**src/rtl/divekick_pkg.sv**
```systemverilog
// Shared types and helpers for the DiveKick round controller.
// Defines the game state and round winner encodings and the frame counter width.
package divekick_pkg;

    localparam int FRAME_CNT_W = 12;

    typedef enum logic [2:0] {
        INTRO      = 3'd0,
        FIGHT      = 3'd1,
        FREEZE     = 3'd2,
        ROUND_OVER = 3'd3,
        MATCH_OVER = 3'd4
    } game_state_t;

    typedef enum logic [1:0] {
        NONE = 2'd0,
        P1   = 2'd1,
        P2   = 2'd2,
        DRAW = 2'd3
    } winner_t;

    // Round-win counter increment that holds at the match-winning value.
    function automatic logic [2:0] sat_inc(input logic [2:0] value, input logic [2:0] limit);
        return (value >= limit) ? limit : value + 3'd1;
    endfunction

endpackage

```
**src/rtl/frame_tick_gen.sv**
```systemverilog
// Brings the asynchronous frame_clk level into the Clk domain and emits a one-Clk tick
// per frame; the tick lags the frame_clk rising edge by three Clk edges.
module frame_tick_gen (
    input  logic Clk,
    input  logic Reset_n,
    input  logic frame_clk,
    output logic tick
);

    logic sync_q1;
    logic sync_q2;
    logic level_q;

    always_ff @(posedge Clk or negedge Reset_n) begin
        if (!Reset_n) begin
            sync_q1 <= 1'b0;
            sync_q2 <= 1'b0;
            level_q <= 1'b0;
            tick    <= 1'b0;
        end else begin
            // NOTE: non-blocking assignments make every flop sample the pre-edge value,
            // so the chain really is three stages deep rather than collapsing into one.
            sync_q1 <= frame_clk;
            sync_q2 <= sync_q1;
            level_q <= sync_q2;
            tick    <= sync_q2 & ~level_q;
        end
    end

endmodule

```
**src/rtl/round_controller.sv**
```systemverilog
// DiveKick match sequencer: intro, fight, hit-freeze, round end, match end, restart.
// Optional round time limit and round_time output are enabled by defining ROUND_TIMER_EN.
module round_controller
    import divekick_pkg::*;
#(
    parameter int INTRO_FRAMES     = 90,
    parameter int FREEZE_FRAMES    = 30,
    parameter int ROUND_END_FRAMES = 120,
    parameter int WINS_TO_MATCH    = 3
`ifdef ROUND_TIMER_EN
    ,
    parameter int ROUND_FRAMES     = 3600
`endif
) (
    input  logic       Clk,
    input  logic       Reset_n,
    input  logic       frame_clk,
    input  logic       p1_hit,
    input  logic       p2_hit,
    input  logic       start_btn,
    output logic       Freeze,
    output logic       Restart,
    output logic [2:0] game_state,
    output logic [1:0] round_winner,
    output logic [2:0] p1_score,
    output logic [2:0] p2_score
`ifdef ROUND_TIMER_EN
    ,
    output logic [FRAME_CNT_W-1:0] round_time
`endif
);

    localparam logic [FRAME_CNT_W-1:0] INTRO_LAST     = FRAME_CNT_W'(INTRO_FRAMES - 1);
    localparam logic [FRAME_CNT_W-1:0] FREEZE_LAST    = FRAME_CNT_W'(FREEZE_FRAMES - 1);
    localparam logic [FRAME_CNT_W-1:0] ROUND_END_LAST = FRAME_CNT_W'(ROUND_END_FRAMES - 1);
    localparam logic [2:0]             WIN_LIMIT      = 3'(WINS_TO_MATCH);
`ifdef ROUND_TIMER_EN
    localparam logic [FRAME_CNT_W-1:0] ROUND_LAST     = FRAME_CNT_W'(ROUND_FRAMES - 1);
`endif

    logic tick;

    frame_tick_gen u_frame_tick_gen (
        .Clk       (Clk),
        .Reset_n   (Reset_n),
        .frame_clk (frame_clk),
        .tick      (tick)
    );

    game_state_t             state_q,   state_nxt;
    logic [FRAME_CNT_W-1:0]  cnt_q,     cnt_nxt;
    winner_t                 winner_q,  winner_nxt;
    logic [2:0]              p1_q,      p1_nxt;
    logic [2:0]              p2_q,      p2_nxt;
    logic                    restart_nxt;
    logic                    freeze_q;
    logic                    restart_q;

    always_comb begin
        // NOTE: every signal gets a default before the case, so no path leaves one
        // unassigned and no latch is inferred.
        state_nxt   = state_q;
        cnt_nxt     = cnt_q;
        winner_nxt  = winner_q;
        p1_nxt      = p1_q;
        p2_nxt      = p2_q;
        restart_nxt = 1'b0;

        case (state_q)
            INTRO: begin
                if (tick) begin
                    if (cnt_q == INTRO_LAST) state_nxt = FIGHT;
                    else                     cnt_nxt   = cnt_q + FRAME_CNT_W'(1);
                end
            end

            FIGHT: begin
                if (tick) begin
                    if (p1_hit || p2_hit) begin
                        state_nxt = FREEZE;
                        if (p1_hit && !p2_hit) begin
                            winner_nxt = P1;
                            p1_nxt     = sat_inc(p1_q, WIN_LIMIT);
                        end else if (p2_hit && !p1_hit) begin
                            winner_nxt = P2;
                            p2_nxt     = sat_inc(p2_q, WIN_LIMIT);
                        end else begin
                            winner_nxt = DRAW;
                        end
                    end
`ifdef ROUND_TIMER_EN
                    // A hit on the final tick wins over the timeout draw.
                    else if (cnt_q == ROUND_LAST) begin
                        state_nxt  = FREEZE;
                        winner_nxt = DRAW;
                    end else begin
                        cnt_nxt = cnt_q + FRAME_CNT_W'(1);
                    end
`endif
                end
            end

            FREEZE: begin
                if (tick) begin
                    if (cnt_q == FREEZE_LAST) state_nxt = ROUND_OVER;
                    else                      cnt_nxt   = cnt_q + FRAME_CNT_W'(1);
                end
            end

            ROUND_OVER: begin
                if (tick) begin
                    if (cnt_q == ROUND_END_LAST) begin
                        if (p1_q == WIN_LIMIT || p2_q == WIN_LIMIT) begin
                            state_nxt = MATCH_OVER;
                        end else begin
                            state_nxt   = INTRO;
                            restart_nxt = 1'b1;
                        end
                    end else begin
                        cnt_nxt = cnt_q + FRAME_CNT_W'(1);
                    end
                end
            end

            MATCH_OVER: begin
                if (tick && start_btn) begin
                    state_nxt   = INTRO;
                    p1_nxt      = 3'd0;
                    p2_nxt      = 3'd0;
                    winner_nxt  = NONE;
                    restart_nxt = 1'b1;
                end
            end

            default: state_nxt = INTRO;
        endcase

        // Each state starts counting from zero.
        if (state_nxt != state_q) cnt_nxt = '0;
    end

    always_ff @(posedge Clk or negedge Reset_n) begin
        if (!Reset_n) begin
            state_q   <= INTRO;
            cnt_q     <= '0;
            winner_q  <= NONE;
            p1_q      <= 3'd0;
            p2_q      <= 3'd0;
            freeze_q  <= 1'b1;
            restart_q <= 1'b0;
        end else begin
            state_q   <= state_nxt;
            cnt_q     <= cnt_nxt;
            winner_q  <= winner_nxt;
            p1_q      <= p1_nxt;
            p2_q      <= p2_nxt;
            // Freeze follows the state one cycle later; fighters only move in FIGHT.
            freeze_q  <= (state_q != FIGHT);
            restart_q <= restart_nxt;
        end
    end

    assign Freeze       = freeze_q;
    assign Restart      = restart_q;
    assign game_state   = state_q;
    assign round_winner = winner_q;
    assign p1_score     = p1_q;
    assign p2_score     = p2_q;

`ifdef ROUND_TIMER_EN
    assign round_time = (state_q == FIGHT) ? (ROUND_LAST - cnt_q) : FRAME_CNT_W'(ROUND_FRAMES);
`endif

endmodule

```
**config.mk**
```make
export PLATFORM = asap7
export DESIGN_NAME = round_controller
export DESIGN_NICKNAME = d
export VERILOG_FILES = /design/src/rtl/divekick_pkg.sv /design/src/rtl/frame_tick_gen.sv /design/src/rtl/round_controller.sv
export SDC_FILE = /design/constraint.sdc
export NUM_CORES = 1
export LEC_CHECK = 0
export CELL_PAD_IN_SITES_DETAIL_PLACEMENT = 2
export CELL_PAD_IN_SITES_GLOBAL_PLACEMENT = 2
export CORE_MARGIN = 2
export CORE_UTILIZATION = 43
export CORNER = WC
export CTS_BUF_LIST = BUFx8_ASAP7_75t_R BUFx16f_ASAP7_75t_R
export CTS_CLUSTER_DIAMETER = 50
export DETAILED_ROUTE_END_ITERATION = 7
export DONT_BUFFER_PORTS = 1
export HOLD_SLACK_MARGIN = 12.0
export PLACE_DENSITY = 0.79
export SLEW_MARGIN = 10
export SYNTH_ARGS = -nofsm -noshare
export SYNTH_HDL_FRONTEND = slang
export SYNTH_HIERARCHICAL = 1
export SYNTH_MINIMUM_KEEP_SIZE = 0
export SYNTH_SLANG_ARGS = --single-unit
```
**constraint.sdc**
```tcl
# times in ps, capacitances in fF
create_clock -name Clk -period 505 [get_ports Clk]
set_input_delay 25.25 -clock Clk [delete_from_list [all_inputs] [get_ports Clk]]
set_output_delay 25.25 -clock Clk [all_outputs]
set_load 1 [all_outputs]
```
======== After elaboration in Yosys (flattened, before gate mapping) ========
Index checks and enable logic that the tools add are counted.
operators by class
  add/subtract/negate cells ............... 3
  magnitude comparators ................... 2
  equality and inequality tests ........... 23
  multiplexer cells ....................... 42
  bitwise operators ....................... 2
  reduce and logical (&&, ||, !) cells .... 14
operators by type and width
  cell                                                  count
  two-way mux 12 bit                                    7
  two-way mux 3 bit                                     20
  one-hot mux 12 bit (3 select lines)                   1
  equality test 12 x 7 -> 1 bit, second input constant  2
  one-hot mux 3 bit (5 select lines)                    1
  adder 12 x 1 -> 12 bit, second input constant         1
  equality test 12 x 5 -> 1 bit, second input constant  1
  equality test 3 x 2 -> 1 bit, second input constant   4
  one-hot mux 3 bit (2 select lines)                    2
  != test 2 bit, second input constant                  5
  != test 3 x 2 -> 1 bit, second input constant         3
  != test 3 bit, second input constant                  3
  two-way mux 2 bit                                     4
  AND reduction 7 bit                                   1
  adder 3 x 1 -> 3 bit, second input constant           2
  >= comparator 3 x 2 -> 1 bit, second input constant   2
  AND reduction 6 bit                                   1
  two-way mux 1 bit                                     5
  AND reduction 5 bit                                   1
  one-hot mux 2 bit (2 select lines)                    1
  AND reduction 4 bit                                   1
  nonzero test 4 bit                                    1
  equality test 3 x 1 -> 1 bit, second input constant   1
  equality test 3 bit, second input constant            1
  11 further kinds                                      15
storage, ports and cells
  register bits after elaboration ......... 29
  bits of input ports ..................... 6
  logic and storage cells ................. 97

======== Depth between registers and ports, before layout ========
Gate-level depths: netlist of the first run.
  depth after elaboration ................. 9
  mapped depth ............................ 8
  gate-level depth less buffers ........... 7

======== Modules after synthesis ========
The synthesis of the first run kept the hierarchy.
modules (own cells, without submodules)
  module            times used  cells each  area an instance (um^2)  seq. area each (um^2)
  round_controller  1           143         21.331                   8.719
  frame_tick_gen    1           9           1.881                    1.516

======== Least setup slack after synthesis of the first run ========
OpenSTA, ideal clock, no wires.
  path type ............................... register to register
  start ................................... register cnt_q[9]
  end ..................................... register cnt_q[11]
  library setup time ...................... 35.0 ps
  arrival time ............................ 411.8 ps
  required time ........................... 470.0 ps
  setup slack ............................. 58.2 ps
  cell stages (with the launch flop) ...... 8
  path buffers ............................ 1
  clock period less this slack ............ 446.8 ps
  cells stage by stage .................... DFFASRHQNx1 -> AND5x2 -> AND5x2 -> OR4x1 -> OAI21x1 -> OA21x2 -> BUFx12f -> AND3x2
between the ends
  longest elaborated chain between the ends .. 7
  elaborated cells on any way between the ends .. 28
  those cells by class .................... 1 x add/sub; 10 x eq/ne; 15 x mux; 2 x reduce/logical
RTL lines
  element                                                         line                                                                      source
  start: declaration                                              round_controller.sv:51                                                    logic [FRAME_CNT_W-1:0] cnt_q, cnt_nxt;
  start signal: assignment                                        round_controller.sv:153                                                   cnt_q <= cnt_nxt;
  equality test 12 x 7 -> 1 bit, or another cell as far along     round_controller.sv:112                                                   if (cnt_q == ROUND_END_LAST) begin
  two-way mux 3 bit, on equally long branches                     round_controller.sv:112, round_controller.sv:72, round_controller.sv:105
  two-way mux 3 bit, on equally long branches                     round_controller.sv:111, round_controller.sv:71, round_controller.sv:104
  one-hot mux 3 bit (5 select lines)                              round_controller.sv:69                                                    case (state_q)
  != test 3 bit                                                   round_controller.sv:139                                                   if (state_nxt != state_q) cnt_nxt = '0;
  != test 3 x 2 -> 1 bit (no line), or another cell as far along  --
  AND reduction 7 bit (no line)                                   --
Several ways; a longest one is shown, not always the timed one. The select of a mux whose other input is x is not followed.
A chain may end at the register's enable or synchronous reset.

======== Worst setup path after layout of the first run ========
  start ................................... register cnt_q[0]
  end ..................................... register cnt_q[11]
The elaborated chain is that of the path after synthesis.

==> results.sh, run 1 <==
export IMPL_status="finished, final reports clean"
export IMPL_fin_cells=247
export IMPL_die_w_um=11.3
export IMPL_gp_congestion=0.601
export IMPL_fmax_ghz=2.04
export IMPL_reg2reg_from="cnt_q[0]$_DFFE_PN0P_"
export IMPL_layout_nets=202
export IMPL_leakage_nw=286
export IMPL_hold_path_class="primary input to asynchronous set/reset pin"
export IMPL_grt_max_degree=28
export IMPL_worst_pin_slew_ps=188
export IMPL_cts_sinks=27
export IMPL_worstPathArrival_ps=531
export IMPL_slew_violations=0
export IMPL_timing_final_crit_share_pct=97.0
export IMPL_ys_seq_area_share_pct=44.1
export IMPL_cts_setup_buffers=0
export IMPL_cts_tree="done"
export IMPL_endpoint_kind="flip-flop"
export IMPL_grt_ovfl_total=0
export IMPL_power_density_mw_per_mm2=5110
export IMPL_numCtsBuffers=3
export IMPL_period_minus_slack_ps=490
export IMPL_final_cell_mix="DFFASRHQNx1, TIEHIx1, BUFx2"
export IMPL_viasPerCell=6.05
export IMPL_wl_um=483
export IMPL_drv_cap=0
export IMPL_worst_r2r_path_depth=6
export IMPL_maxSlewHeadroom_pct=41.2
export IMPL_core_area_um2=51.2
export IMPL_cp_slowest_cell="DFFASRHQNx1"
export IMPL_synthDistinctLibCells=41
export IMPL_wl_per_cell_um=1.96
export IMPL_drcViolationCount=0
export IMPL_p_total_mw=0.138
export IMPL_clkTransAtPathRegs_ps=28
export IMPL_grt_total_usage_pct=4.66
export IMPL_place_area_um2=25.6
export IMPL_vias=1494
export IMPL_yosys_top_cells_area="DFFASRHQNx1, AND2x4, INVx1"
export IMPL_fin_tns_setup_ps=0
export IMPL_synth_seq_cells=27
export IMPL_grt_pass1_vias=1541
export IMPL_io_pins=19
export IMPL_grt_pass1_wl_um=762
export IMPL_required_ps=546
export IMPL_layout_drive_gt1_share_pct=34.4
export IMPL_clk_latency_ps=66
export IMPL_numPortBuffers=0
export IMPL_peakVddDrop_mv=1.31
export IMPL_die_h_um=11.3
export IMPL_initial_core_util_pct=45.4
export IMPL_cts_resized_gates=0
export IMPL_setup_violations=0
export IMPL_highest_layer="M5"
export IMPL_rows=26
export IMPL_path_class="flip-flop to flip-flop"
export IMPL_ys_warn_count=33
export IMPL_wl_m4_um=27
export IMPL_crit_chain="NOR3x2 > AND5x2 > OR4x1 > OAI21x1 > OA21x2 > AND3x2"
export IMPL_cp_slowest_stage_delay_ps=131
export IMPL_crit_path_max_fanout=12
export IMPL_drt_pass1_iterations=4
export IMPL_dieArea_um2=129
export IMPL_final_area_um2=27.0
export IMPL_hpwl_um=365
export IMPL_dp_cells=232
export IMPL_cts_max_path_buffers=2
export IMPL_critical_path_top_delay_family="simple AND/OR/NAND/NOR gates"
export IMPL_cts_root_buf="BUFx8"
export IMPL_rrSetupSlack_ps=15
export IMPL_rsz0062_at_grt="false"
export IMPL_wl_m2_um=179
export IMPL_final_antenna_net_count=0
export IMPL_hold_viol=0
export IMPL_syn2layout_area_growth_pct=16.3
export IMPL_wl_m3_um=257
export IMPL_drtIter0Drc=58
export IMPL_r2r_end="cnt_q[11]$_DFFE_PN0P_"
export IMPL_fin_skew_ps=3.20
export IMPL_htreeDepth=1
export IMPL_synth_cells=152
export IMPL_n_antenna_cell=0
export IMPL_cp_buffers_inverters=0
export IMPL_cp_start_kind="flip-flop"
export IMPL_yosysTopAreaCell="DFFASRHQNx1"
export IMPL_synthesis_area_um2=23.2
export IMPL_postSynthAreaPerCell_um2=0.153
export IMPL_yosysTopAreaCellShare_pct=44.1
-- cell type report --
cell class / count / area, um2
Clock buffer: 3 / 0.525
Timing Repair Buffer: 22 / 1.60
Tap cell: 52 / 1.52
Tie cell: 29 / 1.27
Fill cell: 351 / 24.2
Multi-Input combinational cell: 90 / 10.6
Clock inverter: 1 / 0.0875
Sequential cell: 27 / 10.2
Inverter: 23 / 1.12
-- cell usage after synthesis --
cell / instances
AND2x2: 3
OR2x2: 5
AO22x1: 2
AND5x2: 2
TIEHIx1: 2
AND3x4: 4
XNOR2x2: 2
AND2x4: 6
OR5x1: 1
OR4x1: 3
INVx2: 1
AO33x2: 1
NOR2x1: 5
NOR3x1: 1
BUFx6f: 2
AND3x2: 3
AND3x1: 7
NAND2x1: 8
DFFASRHQNx1: 27
OA211x2: 1
BUFx12f: 1
INVx4: 1
NOR3x2: 1
AND4x2: 1
AND5x1: 2
XNOR2x1: 1
BUFx4f: 2
BUFx2: 4
AOI211x1: 1
AO21x1: 5
NAND3x1: 1
OA21x2: 6
TIELOx1: 1
AND4x1: 2
OAI21x1: 5
XOR2x2: 2
INVx1: 19
AO32x1: 2
AOI21x1: 1
OR3x1: 6
INVx3: 2
-- where the power goes --
group          leakage [nW]  total [mW]  switching (mW)  internal (mW)
Clock                  11.3      0.0329          0.0162         0.0167
Sequential             61.5      0.0606          0.0114         0.0492
Combinational           213      0.0444          0.0230         0.0212
Total                   286       0.138          0.0505         0.0871
-- flip-flops by register name, summed over array words and instances (netlist names) --
name                      count
u_frame_tick_gen/sync_q1      1
p2_score                      2
u_frame_tick_gen/sync_q2      1
game_state                    3
cnt_q                        12
Freeze                        1
Restart                       1
u_frame_tick_gen/level_q      1
round_winner                  2
p1_score                      2
u_frame_tick_gen/tick         1
-- metal layers --
layer  vias to the layer above  global-route usage, %
M5                           0                   1.41
M2                         863                   9.10
M7                           -                      0
M1                         559                      -
M6                           0                      0
M3                          59                   10.6
M4                          13                   1.28
-- logic make-up (layout without fill, tap and decap cells) --
kind of cell           count (synthesis)  in the layout  share of synthesized area, %
other                                  3             29                         0.565
XOR/XNOR                               5              5                          3.52
buffers and inverters                 32             49                          9.48
AND/OR/NAND/NOR                       61             61                          30.8
AO/OA/AOI/OAI                         24             24                          11.6
flip-flops                            27             27                          44.1
-- per-stage QoR --
step,setup slack (ps),hold WS (ps),util [%]
CTS,16.7,12.6,52.8
global placement,28.5,-12.8,50.0
detailed placement,14.2,-11.6,50.0
global route,3.48,18.0,52.8
floorplan,58.2,-17.6,-
finish,15.3,12.7,52.8
-- what timing repair did --
action                                 in CTS  in global routing
endpoints found under the hold margin      34                  0
setup endpoints to repair                   0                  0
hold buffers                               11                  0
-- worst max path at each step --
stage	slack, ps	from	cells past startpoint	to
floorplan	58	cnt_q[9]$_DFFE_PN0P_	7	cnt_q[11]$_DFFE_PN0P_
global placement	28	cnt_q[0]$_DFFE_PN0P_	6	cnt_q[11]$_DFFE_PN0P_
detailed placement	14	cnt_q[0]$_DFFE_PN0P_	6	cnt_q[11]$_DFFE_PN0P_
CTS	17	cnt_q[0]$_DFFE_PN0P_	6	cnt_q[11]$_DFFE_PN0P_
global route	3	cnt_q[0]$_DFFE_PN0P_	6	cnt_q[11]$_DFFE_PN0P_
finish	15	cnt_q[0]$_DFFE_PN0P_	6	cnt_q[11]$_DFFE_PN0P_
(Power assumes the default switching activity.)
==> inputs of run 2 (changes only) <==
--- a/config.mk
+++ b/config.mk
@@ -8,14 +8,14 @@
 export CELL_PAD_IN_SITES_DETAIL_PLACEMENT = 2
 export CELL_PAD_IN_SITES_GLOBAL_PLACEMENT = 2
 export CORE_MARGIN = 2
-export CORE_UTILIZATION = 43
+export CORE_UTILIZATION = 44
 export CORNER = WC
-export CTS_BUF_LIST = BUFx8_ASAP7_75t_R BUFx16f_ASAP7_75t_R
+export CTS_BUF_LIST = BUFx2_ASAP7_75t_R BUFx4_ASAP7_75t_R BUFx8_ASAP7_75t_R
 export CTS_CLUSTER_DIAMETER = 50
 export DETAILED_ROUTE_END_ITERATION = 7
 export DONT_BUFFER_PORTS = 1
 export HOLD_SLACK_MARGIN = 12.0
-export PLACE_DENSITY = 0.79
+export PLACE_DENSITY = 0.81
 export SLEW_MARGIN = 10
 export SYNTH_ARGS = -nofsm -noshare
 export SYNTH_HDL_FRONTEND = slang
==> results.sh, run 2 (synthesis results as in run 1) <==
export IMPL_final_cell_mix="BUFx2, DFFASRHQNx1, TIEHIx1"
export IMPL_final_common_cell="BUFx2"
export IMPL_drtIter0Drc=17
export IMPL_hold_buffers=22
export IMPL_die_w_um=11.3
export IMPL_drcViolationCount=0
export IMPL_largest_reg_flops=12
export IMPL_status="finished, final reports clean"
export IMPL_wl_um=478
export IMPL_vias=1509
export IMPL_numCtsBuffers=3
export IMPL_layout_drive_gt1_share_pct=36.9
export IMPL_hpwl_um=361
export IMPL_dp_cells=229
export IMPL_place_area_um2=25.4
export IMPL_rows=26
export IMPL_dieArea_um2=127
export IMPL_layout_nets=210
export IMPL_power_density_mw_per_mm2=4640
export IMPL_regMostFlops="cnt_q"
export IMPL_fin_skew_ps=8.82
export IMPL_cp_start_kind="flip-flop"
export IMPL_timing_final_crit_share_pct=95.9
export IMPL_io_pins=19
export IMPL_grt_pass1_vias=1602
export IMPL_worstPathArrival_ps=539
export IMPL_fin_cells=255
export IMPL_crit_path_max_fanout=7
export IMPL_clk_latency_ps=78
export IMPL_peakVddDrop_mv=1.02
export IMPL_htreeDepth=1
export IMPL_rsz0062_at_grt="false"
export IMPL_cts_sinks=27
export IMPL_fin_tns_setup_ps=0
export IMPL_initial_core_util_pct=46.0
export IMPL_syn2layout_area_growth_pct=17.5
export IMPL_final_area_um2=27.3
export IMPL_die_h_um=11.3
export IMPL_viasPerCell=5.92
export IMPL_p_total_mw=0.126
export IMPL_wl_m4_um=34
export IMPL_cts_resized_gates=0
export IMPL_drt_pass1_iterations=2
export IMPL_period_minus_slack_ps=484
export IMPL_holdCritStartpoint="p1_hit"
export IMPL_cts_root_buf="BUFx2"
export IMPL_maxSlewHeadroom_pct=45.4
export IMPL_slew_violations=0
export IMPL_required_ps=559
export IMPL_cts_tree="done"
export IMPL_endpoint_kind="flip-flop"
export IMPL_worst_pin_slew_ps=175
export IMPL_wl_m3_um=244
export IMPL_grt_pass1_wl_um=783
export IMPL_numPortBuffers=0
export IMPL_fillers=347
export IMPL_leakage_nw=285
export IMPL_n_antenna_cell=0
export IMPL_drv_cap=0
export IMPL_final_antenna_net_count=0
export IMPL_hold_path_class="primary input to flip-flop"
export IMPL_wl_per_cell_um=1.87
export IMPL_core_area_um2=50.4
export IMPL_gp_congestion=0.542
export IMPL_setup_violations=0
export IMPL_multi_input_area_um2=10.6
export IMPL_path_class="flip-flop to flip-flop"
export IMPL_hold_viol=0
export IMPL_grt_max_degree=27
export IMPL_wl_m2_um=181
export IMPL_regArea_um2=10.2
export IMPL_startpoint="u_frame_tick_gen/tick$_DFF_PN0_"
export IMPL_reg2reg_from="u_frame_tick_gen/tick$_DFF_PN0_"
export IMPL_cts_max_path_buffers=2
export IMPL_cts_setup_buffers=0
export IMPL_grt_ovfl_total=0
export IMPL_grt_total_usage_pct=4.78
export IMPL_fmax_ghz=2.06
export IMPL_clkTransAtPathRegs_ps=74
-- run 2: where the power goes --
part / switching (mW) / internal [mW] / total (mW)
combinational: 0.0219 / 0.0214 / 0.0436
sequential: 0.0125 / 0.0489 / 0.0614
clock: 0.0157 / 0.00577 / 0.0215
total: 0.0501 / 0.0761 / 0.126
-- run 2: area by class of cell --
cell class / count / area share [%]
Clock inverter: 1 / 0.321
Sequential cell: 27 / 37.5
Timing Repair Buffer: 30 / 8.02
Inverter: 23 / 4.12
Multi-Input combinational cell: 90 / 39.0
Tie cell: 29 / 4.65
Tap cell: 52 / 5.56
Clock buffer: 3 / 0.802
-- run 2: worst max-delay path, stage by stage (launching register included) --
cell and delay [ps]:
DFFASRHQNx1 101, INVx1 52, NAND2x1 22, AO21x1 43, OR3x1 75, OR5x1 97
NAND2x1 24, AND3x2 45
-- run 2: layer usage --
layer	share of wire, %	track usage, %
M2	38	9.98
M3	51	10.6
M4	7.1	1.22
M5	3.6	1.19
M6	0	0
M7	0	0
-- run 2: metrics by stage --
stage | hold WS, ps | util [%] | worst slack [ps]
6_report | 15.4 | 54.1 | 20.6
5_1_grt | 14.9 | 54.1 | 11.4
4_1_cts | 14.3 | 54.1 | 23.0
3_5_place_dp | -12.6 | 50.3 | 29.3
3_3_place_gp | -13.7 | 50.3 | 37.5
2_1_floorplan | -17.6 | - | 58.2
-- run 2: final timing paths --
path                       cells past startpoint  slack [ps]                                 end
max                                            7          21               cnt_q[11]$_DFFE_PN0P_
min reg2reg                                    1          68  u_frame_tick_gen/sync_q2$_DFF_PN0_
max reg2reg                                    7          21               cnt_q[11]$_DFFE_PN0P_
min in group asynchronous                      6          30                    Freeze$_DFF_PN1_
min                                            4          15             p2_score[0]$_DFFE_PN0P_
max in group asynchronous                      6         370             p2_score[0]$_DFFE_PN0P_
==> inputs of run 3 (changes only) <==
--- a/config.mk
+++ b/config.mk
@@ -8,7 +8,7 @@
 export CELL_PAD_IN_SITES_DETAIL_PLACEMENT = 2
 export CELL_PAD_IN_SITES_GLOBAL_PLACEMENT = 2
 export CORE_MARGIN = 2
-export CORE_UTILIZATION = 44
+export CORE_UTILIZATION = 43
 export CORNER = WC
 export CTS_BUF_LIST = BUFx2_ASAP7_75t_R BUFx4_ASAP7_75t_R BUFx8_ASAP7_75t_R
 export CTS_CLUSTER_DIAMETER = 50
@@ -19,6 +19,4 @@
 export SLEW_MARGIN = 10
 export SYNTH_ARGS = -nofsm -noshare
 export SYNTH_HDL_FRONTEND = slang
-export SYNTH_HIERARCHICAL = 1
-export SYNTH_MINIMUM_KEEP_SIZE = 0
 export SYNTH_SLANG_ARGS = --single-unit
==> results.sh, run 3 <==
export IMPL_layout_drive_gt1_share_pct=27.8
export IMPL_leakage_nw=282
export IMPL_status="finished, final reports clean"
export IMPL_slew_violations=0
export IMPL_timing_final_crit_share_pct=97.9
export IMPL_io_pins=19
export IMPL_cts_max_path_buffers=2
export IMPL_cts_root_buf="BUFx2"
export IMPL_core_area_um2=53.9
export IMPL_die_w_um=11.5
export IMPL_postSynthAreaPerCell_um2=0.138
export IMPL_worst_pin_slew_ps=178
export IMPL_endpoint_kind="flip-flop"
export IMPL_syn2layout_area_growth_pct=18.5
export IMPL_fin_tns_setup_ps=0
export IMPL_yosysTopAreaCellShare_pct=42.4
export IMPL_cts_sinks=27
export IMPL_period_minus_slack_ps=495
export IMPL_synthFlopType="DFFASRHQNx1"
export IMPL_p_total_mw=0.103
export IMPL_final_common_cell="BUFx2"
export IMPL_fin_cells=281
export IMPL_yosys_cell_count_top_type="DFFASRHQNx1"
export IMPL_clkTransAtPathRegs_ps=78
export IMPL_final_cell_mix="BUFx2, DFFASRHQNx1, TIEHIx1"
export IMPL_clk_latency_ps=79
export IMPL_cts_setup_buffers=0
export IMPL_cp_start_kind="flip-flop"
export IMPL_die_h_um=11.5
export IMPL_yosys_top_cells_area="DFFASRHQNx1, INVx1, NAND2x1"
export IMPL_rsz0062_at_grt="false"
export IMPL_htreeDepth=1
export IMPL_cts_tree="done"
export IMPL_hold_path_class="primary input to flip-flop"
export IMPL_path_class="flip-flop to flip-flop"
export IMPL_grt_ovfl_total=0
export IMPL_hold_buffers=21
export IMPL_utilization_pct=53.0
export IMPL_fmax_ghz=2.02
export IMPL_grt_pass1_wl_um=954
export IMPL_initial_core_util_pct=44.8
export IMPL_dp_cells=256
export IMPL_layout_nets=234
export IMPL_regArea_um2=10.2
export IMPL_drtIter0Drc=86
export IMPL_synth_cells=175
export IMPL_numPortBuffers=0
export IMPL_hold_viol=0
export IMPL_synthDistinctLibCells=33
export IMPL_crit_path_max_fanout=4
export IMPL_drcViolationCount=0
export IMPL_rows=27
export IMPL_cts_resized_gates=0
export IMPL_grt_max_degree=27
export IMPL_setup_violations=0
export IMPL_multi_input_area_um2=11.5
export IMPL_final_antenna_net_count=0
export IMPL_worstPathArrival_ps=548
export IMPL_ys_seq_area_share_pct=42.4
export IMPL_fillers=381
export IMPL_hpwl_um=428
export IMPL_maxSlewHeadroom_pct=44.5
export IMPL_largest_reg_flops=12
export IMPL_regMostFlops="cnt_q"
export IMPL_dieArea_um2=132
export IMPL_ys_top_cells_by_count="DFFASRHQNx1, INVx1, NAND2x1, OR3x1, AND3x1"
export IMPL_power_density_mw_per_mm2=3610
export IMPL_vias=1863
export IMPL_peakVddDrop_mv=0.778
export IMPL_numCtsBuffers=3
export IMPL_fin_skew_ps=9.42
export IMPL_synth_seq_cells=27
export IMPL_synthArstFlopShare_pct=100
export IMPL_grt_pass1_vias=1783
export IMPL_drv_cap=0
export IMPL_n_antenna_cell=0
export IMPL_grt_total_usage_pct=5.50
export IMPL_drt_pass1_iterations=2
export IMPL_wl_um=607
export IMPL_synthesis_area_um2=24.1
export IMPL_gp_congestion=0.554
export IMPL_required_ps=559
export IMPL_ys_warn_count=1
export IMPL_viasPerCell=6.63
export IMPL_wl_per_cell_um=2.16
export IMPL_yosysTopAreaCell="DFFASRHQNx1"
run 3: cell count changes after synthesis, moves of 4 or more:
cell,before,now
AND4x1,2,9
OR5x1,1,6
OR4x1,3,7
BUFx2,4,9
AND3x4,4,0
NAND2x1,8,12
AND2x4,6,0
OR3x1,6,12
INVx1,19,26
run 3: routing by layer:
layer,global-route usage (%),wire length [um],share of wire (%),vias up
M3,12.3,327,54,72
M7,0,0,0,-
M5,1.10,12,2.0,0
M1,-,-,-,680
M2,11.3,227,37,1098
M4,1.70,40,6.6,13
M6,0,0,0,0
run 3: worst paths after layout:
path | from | end | slack, ps | cells after the start
min in group asynchronous | Reset_n | Freeze$_DFF_PN1_ | 30 | 6
worst min-delay path | p2_hit | round_winner[1]$_DFFE_PN0P_ | 16 | 4
max in group asynchronous | Reset_n | p2_score[0]$_DFFE_PN0P_ | 369 | 6
worst min register to register | u_frame_tick_gen.sync_q1$_DFF_PN0_ | u_frame_tick_gen.sync_q2$_DFF_PN0_ | 67 | 1
worst max register to register | cnt_q[1]$_DFFE_PN0P_ | game_state[2]$_DFF_PN0_ | 10 | 6
worst max-delay path | cnt_q[1]$_DFFE_PN0P_ | game_state[2]$_DFF_PN0_ | 10 | 6
run 3: report_power, final:
group / internal (mW) / total (mW) / leakage (nW) / switching [mW]
clock: 0.00578 / 0.0217 / 4.24 / 0.0159
combinational: 0.0159 / 0.0334 / 220 / 0.0173
sequential: 0.0421 / 0.0482 / 57.3 / 0.00609
total: 0.0638 / 0.103 / 282 / 0.0392
run 3: area by class of cell:
type | instances | share of cell area (%)
multi-input cells | 107 | 40.3
flip-flops and latches | 27 | 35.8
repair buffers | 34 | 8.92
well taps | 54 | 5.50
tie cells | 29 | 4.43
inverters | 26 | 3.98
clock buffers | 3 | 0.765
clock inverters | 1 | 0.306
run 3: cell families (layout without fill, tap and decap cells):
family | count (synthesis) | count (layout) | synth area share [%]
other cells | 2 | 29 | 0.362
flops | 27 | 27 | 42.4
compound gates | 29 | 29 | 15.8
xor+xnor | 4 | 4 | 2.66
buf+inv | 39 | 64 | 9.48
simple gates | 74 | 74 | 29.3
run 3: through the flow:
step,worst slack (ps),hold slack [ps],instance area [um2]
after floorplan,0.712,-17.6,25.3
after global placement,30.2,-12.9,26.8
after detailed placement,20.3,-13.0,26.8
after CTS,19.2,12.8,28.6
after global routing,0.915,13.3,28.6
final,10.4,16.0,28.6
run 3: worst max-delay path: stages, from the launching register on:
cell,delay (ps)
DFFASRHQNx1,130
OR3x1,59
OR5x1,83
OR5x1,95
BUFx2,46
OAI22x1,23
BUFx2,32
